## src/rtl/mux_sel_pipe_if.sv

```systemverilog
// Request/response bundle for the 32-lane selector pipe.
// master drives lanes and select, slave returns the picked lane.
interface mux_sel_pipe_if #(
  parameter int WIDTH = 1
);
  logic [32*WIDTH-1:0] in;
  logic [4:0]          sel;
  logic                in_valid;
  logic [WIDTH-1:0]    out;
  logic                out_valid;

  modport master (
    output in, sel, in_valid,
    input  out, out_valid
  );

  modport slave (
    input  in, sel, in_valid,
    output out, out_valid
  );
endinterface

```

## src/rtl/mux_sel_pipe.sv

```systemverilog
// 32:1 lane selector, two 16:1 halves then a 2:1 merge.
// Two register stages, one request per cycle, no stall.
module mux_sel_pipe_sel16 #(
  parameter int WIDTH = 1
) (
  input  logic [16*WIDTH-1:0] d,
  input  logic [3:0]          s,
  output logic [WIDTH-1:0]    y
);
  // Pass lane s through untouched.
  always_comb begin
    y = d[s*WIDTH +: WIDTH];
  end
endmodule

module mux_sel_pipe_sel2 #(
  parameter int WIDTH = 1
) (
  input  logic [2*WIDTH-1:0] d,
  input  logic               s,
  output logic [WIDTH-1:0]   y
);
  // Lane 1 when s is high, else lane 0.
  always_comb begin
    y = s ? d[WIDTH +: WIDTH] : d[0 +: WIDTH];
  end
endmodule

module mux_sel_pipe #(
  parameter int WIDTH = 1
) (
  input logic            clk,
  input logic            reset,
  mux_sel_pipe_if.slave  bus
);
  typedef struct packed {
    logic [WIDTH-1:0] lo;
    logic [WIDTH-1:0] hi;
    logic             hsel;
    logic             vld;
  } s1_t;

  logic [WIDTH-1:0] lo_y;
  logic [WIDTH-1:0] hi_y;
  logic [WIDTH-1:0] mg_y;
  s1_t              s1_q;
  logic [WIDTH-1:0] out_q;
  logic             vld_q;

  mux_sel_pipe_sel16 #(.WIDTH(WIDTH)) u_lo (
    .d (bus.in[16*WIDTH-1:0]),
    .s (bus.sel[3:0]),
    .y (lo_y)
  );

  mux_sel_pipe_sel16 #(.WIDTH(WIDTH)) u_hi (
    .d (bus.in[32*WIDTH-1:16*WIDTH]),
    .s (bus.sel[3:0]),
    .y (hi_y)
  );

  mux_sel_pipe_sel2 #(.WIDTH(WIDTH)) u_mg (
    .d ({s1_q.hi, s1_q.lo}),
    .s (s1_q.hsel),
    .y (mg_y)
  );

  // Stage 1: both half results, the half pick and the valid.
  always_ff @(posedge clk) begin
    if (!reset) begin
      s1_q <= '0;
    end else begin
      s1_q.lo   <= lo_y;
      s1_q.hi   <= hi_y;
      s1_q.hsel <= bus.sel[4];
      s1_q.vld  <= bus.in_valid;
    end
  end

  // Stage 2: merged lane and its valid, updated every cycle.
  always_ff @(posedge clk) begin
    if (!reset) begin
      out_q <= '0;
      vld_q <= 1'b0;
    end else begin
      out_q <= mg_y;
      vld_q <= s1_q.vld;
    end
  end

  assign bus.out       = out_q;
  assign bus.out_valid = vld_q;
endmodule

```

## src/flat_wrapper.sv

```systemverilog
// flat-port wrapper written by rule: the top's interface ports become plain ports
module mux_sel_pipe_flat 
#(
  parameter int WIDTH = 1
)
  (clk, reset, bus_in, bus_sel, bus_in_valid, bus_out, bus_out_valid);
  mux_sel_pipe_if #(.WIDTH(WIDTH)) bus_i ();
  input logic clk;
  input logic reset;
  input wire logic [$bits(bus_i.in)-1:0] bus_in;
  input wire logic [$bits(bus_i.sel)-1:0] bus_sel;
  input wire logic [$bits(bus_i.in_valid)-1:0] bus_in_valid;
  output wire logic [$bits(bus_i.out)-1:0] bus_out;
  output wire logic [$bits(bus_i.out_valid)-1:0] bus_out_valid;
  assign bus_i.in = bus_in;
  assign bus_i.sel = bus_sel;
  assign bus_i.in_valid = bus_in_valid;
  assign bus_out = bus_i.out;
  assign bus_out_valid = bus_i.out_valid;
  mux_sel_pipe #(.WIDTH(WIDTH)) u_core (.clk(clk), .reset(reset), .bus(bus_i));
endmodule
```

## config.mk

```make
export PLATFORM = ihp-sg13g2
export DESIGN_NAME = mux_sel_pipe_flat
export DESIGN_NICKNAME = d
export VERILOG_FILES = /design/src/rtl/mux_sel_pipe_if.sv /design/src/rtl/mux_sel_pipe.sv /design/src/flat_wrapper.sv
export SDC_FILE = /design/constraint.sdc
export NUM_CORES = 1
export LEC_CHECK = 0
export ABC_AREA = 0
export BUFFER_PORTS_ARGS = -buffer_cell sg13g2_buf_2
export CORE_AREA = 17 17 80 83
export DETAILED_ROUTE_END_ITERATION = 8
export DIE_AREA = 0 0 97 100
export SLEW_MARGIN = 10
export SYNTH_ARGS = -nofsm -noshare
export SYNTH_HDL_FRONTEND = slang
export SYNTH_SLANG_ARGS = --single-unit
```

## constraint.sdc

```tcl
create_clock -name clk -period 0.8 [get_ports clk]
set_input_delay 0.04 -clock clk [delete_from_list [all_inputs] [get_ports clk]]
set_output_delay 0.04 -clock clk [all_outputs]
set_load 0.03 [all_outputs]
```

==> impl_table.tex <==
\begin{tabular}{lr}
\hline
Metric & Value \\
\hline
\multicolumn{2}{l}{\textbf{Setup path}} \\
Data arrival at the endpoint of the critical path & 0.68 ns \\
Launch point of the worst reg-to-reg path & u\_core.s1\_q[1] \\
Bufs and invs on worst path & 2 \\
Biggest fanout along the worst timing path & 7 \\
Element type at the critical path start & input pin \\
List of cells traversed by the critical path & buf\_2 -> buf\_1 -> o21ai\_1 -> mux4\_1 -> o21ai\_1 \\
Cell with the largest stage delay on the worst path & mux4\_1 \\
Library cell appearing most often on the critical path & o21ai\_1 \\
Data required time of the worst path & 0.82 ns \\
Crit path max-delay family & buffers and inverters \\
Type of the worst setup path & input pin to flip-flop \\
Stage delay of the slowest cell on the critical path & 0.20 ns \\
Critical path startpoint & bus\_sel[0] \\
Category of the worst setup path capture point & flip-flop \\
\multicolumn{2}{l}{\textbf{Clock tree}} \\
H-Tree Depth & 1 \\
Buffer type at the clock tree root & buf\_2 \\
Clk buf depth & 2 \\
Inserted Clock Buffers & 3 \\
Sink count of the clock tree & 6 \\
TritonCTS clock tree & built \\
Hold buffers post-CTS & 0 \\
Post-CTS setup buffers & 0 \\
Insertion delay to the later sink of the worst-skew pair & 0.14 ns \\
Post\_cts resized & 0 \\
Clock slew seen by the registers of the worst setup and hold paths & 0.04 ns \\
\multicolumn{2}{l}{\textbf{Logic synthesis}} \\
Post-synthesis sequential area ratio & 30.7\% \\
Yosys warns & 1 \\
Synth area leaders & dfrbpq\_1 31\%, mux2\_1 17\%, mux4\_1 16\%, buf\_16 9.5\%, o21ai\_1 9.5\% \\
Total of flip-flops plus latches after synthesis & 6 \\
Netlist area before placement & 956 sq um \\
Synth Flop Type & dfrbpq\_1 \\
Number of instances in the synthesized netlist & 49 \\
Yosys top cell area share & 30.7\% \\
Distinct cell type count after synthesis & 11 \\
Top post-synthesis cells by count & 10 x o21ai\_1, 9 x mux2\_1, 9 x nand2b\_1, 6 x dfrbpq\_1 \\
Count leader, synth & o21ai\_1 \\
Cell type contributing the most total cell area after synthesis & dfrbpq\_1 \\
Average cell area after synthesis & 19.5 sq um \\
\multicolumn{2}{l}{\textbf{Timing}} \\
Final-layout worst hold slack & 0.0451 ns \\
Setup total negative slack & 0 ns \\
RSZ-0062 raised after global routing & no \\
Min setup slack post-route & 0.143 ns \\
Final period demand of the worst path & 0.657 ns \\
Slew @ Worst Pin & 0.133 ns \\
Final Skew & 0.00108 ns \\
Max Clock Freq & 1520 MHz \\
Number of max-fanout violations in the final report & 0 \\
Final hold vios & 0 \\
Relative max-transition margin & 94.7\% \\
\# setup viols final & 0 \\
Ratio of final minimum period to clock period & 82.1\% \\
Final count of pins violating max slew & 0 \\
\multicolumn{2}{l}{\textbf{Cells and area}} \\
NumNets Final & 140 \\
Design area & 1340 sq um \\
Synthesis-to-layout area growth & 40.2\% \\
Diode insertion count for antenna repair & 0 \\
Layout filler cell count & 265 \\
Proportion of layout cells with a drive suffix above 1 & 46.9\% \\
\multicolumn{2}{l}{\textbf{Run status}} \\
Status & complete, no violations \\
\multicolumn{2}{l}{\textbf{Detailed routing}} \\
Metal4 routed wirelength & 0 um \\
Number of nets with antenna violations after detailed routing & 0 \\
Wire length on Metal2 & 1440 um \\
WL final & 2400 um \\
Metal3 wire len & 955 um \\
Vias & 457 \\
DR iter-0 viols & 26 \\
Via/cell ratio & 4.66 \\
Total DRC errors in the routed layout & 0 \\
First-pass detailed-route iteration total & 4 \\
Routed length per placed instance & 24.5 um \\
\multicolumn{2}{l}{\textbf{Die}} \\
Height of the die & 100 um \\
Count of boundary I/O pins & 42 \\
Tap cell instance count & 0 \\
DIE AREA & 9700 sq um \\
Core outline area & 3770 sq um \\
Std-Cell Rows & 16 \\
Die width & 97 um \\
Starting Density & 25.3\% \\
\multicolumn{2}{l}{\textbf{Global route}} \\
Aggregate global-route resource usage & 3.53\% \\
Most congested layer reported by global routing & Metal2 \\
Metal3 track demand over resource & 4.98\% \\
Residual overflow from global routing & 0 \\
Via count of the first global-routing pass & 525 \\
Number of antenna violations at the first check in global routing & 0 \\
Global-route track usage on Metal2 & 9.91\% \\
Wire length of the first global-routing pass & 3550 um \\
Largest net degree at the start of global routing & 9 \\
Metal4 Usage GRT & 0\% \\
\multicolumn{2}{l}{\textbf{Placed design}} \\
Count of input and output buffers & 41 \\
Post-placement setup slack & 0.00175 ns \\
Placed standard-cell area & 1310 sq um \\
Routability congestion estimate from global placement & 0.580 \\
Placed wire-length estimate after detailed placement & 2140 um \\
\multicolumn{2}{l}{\textbf{Job}} \\
Count of maximum capacitance violations & 0 \\
\multicolumn{2}{l}{\textbf{Power}} \\
Total leakage power & 157 nW \\
Largest vdd supply drop & 822 uV \\
Total power consumption of the routed design & 0.767 mW \\
Areal power density over the cells & 572 nW/um\^{}2 \\
\multicolumn{2}{l}{\textbf{Min path}} \\
Hold/Removal Path Class & input pin to flip-flop \\
Hold Path Origin & bus\_in\_valid \\
\hline
\end{tabular}
==> flip-flops by register name, summed over array words and instances, names as in the netlist <==
name and cells:
u_core.bus.out 1, u_core.s1_q 4, u_core.bus.out_valid 1
==> cells in the final DEF, fill, tap and decap left out <==
master    synthesis  routed
buf_2             0      44
o21ai_1          10      10
and2_1            4       4
tiehi             1       6
nand3_1           2       2
mux4_1            4       4
dfrbpq_1          6       6
buf_1             1       2
nand2b_1          9       9
mux2_1            9       9
buf_8             0       2
==> power breakdown <==
part / internal [mW] / total, mW / switching, mW
Sequential: 0.429 / 0.432 / 0.00323
Combinational: 0.128 / 0.196 / 0.0683
Clock: 0.0735 / 0.138 / 0.0643
==> per-stage QoR <==
stage / cells / util [%]
2_1_floorplan: 54 / -
3_3_place_gp: 95 / 34.8
3_5_place_dp: 95 / 34.8
4_1_cts: 98 / 35.5
5_1_grt: 98 / 35.5
6_report: 98 / 35.5
==> layer usage <==
metal	part of all wire (%)	up-vias
Metal1	-	278
Metal2	60	179
Metal3	40	0
Metal4	0	0
Metal5	0	-
==> worst paths after layout <==
check,endpoint,slack [ns],depth (start not counted)
worst max-delay path,u_core.s1_q[2],0.14,5
worst min-delay path,u_core.s1_q[0],0.05,2
worst max register to register,u_core.bus.out,0.28,2
worst min register to register,u_core.bus.out_valid,0.26,1
==> cell families (layout without fill, tap and decap cells) <==
family / Yosys count / after routing / synth area share, %
AND/OR/NAND/NOR: 15 / 15 / 14.2
multiplexers: 13 / 13 / 33.0
other: 1 / 6 / 0.759
flip-flops: 6 / 6 / 30.7
AO/OA/AOI/OAI: 10 / 10 / 9.49
buffers and inverters: 4 / 48 / 11.8
==> layout make-up <==
type / count / area, sq um / share of cell area, %
multi-input cells: 38 / 543 / 40.5
tie cells: 6 / 43.5 / 3.25
flip-flops and latches: 6 / 294 / 21.9
repair buffers: 45 / 434 / 32.3
clock buffers: 3 / 27.2 / 2.03
Power figures use the tool's default switching activity.
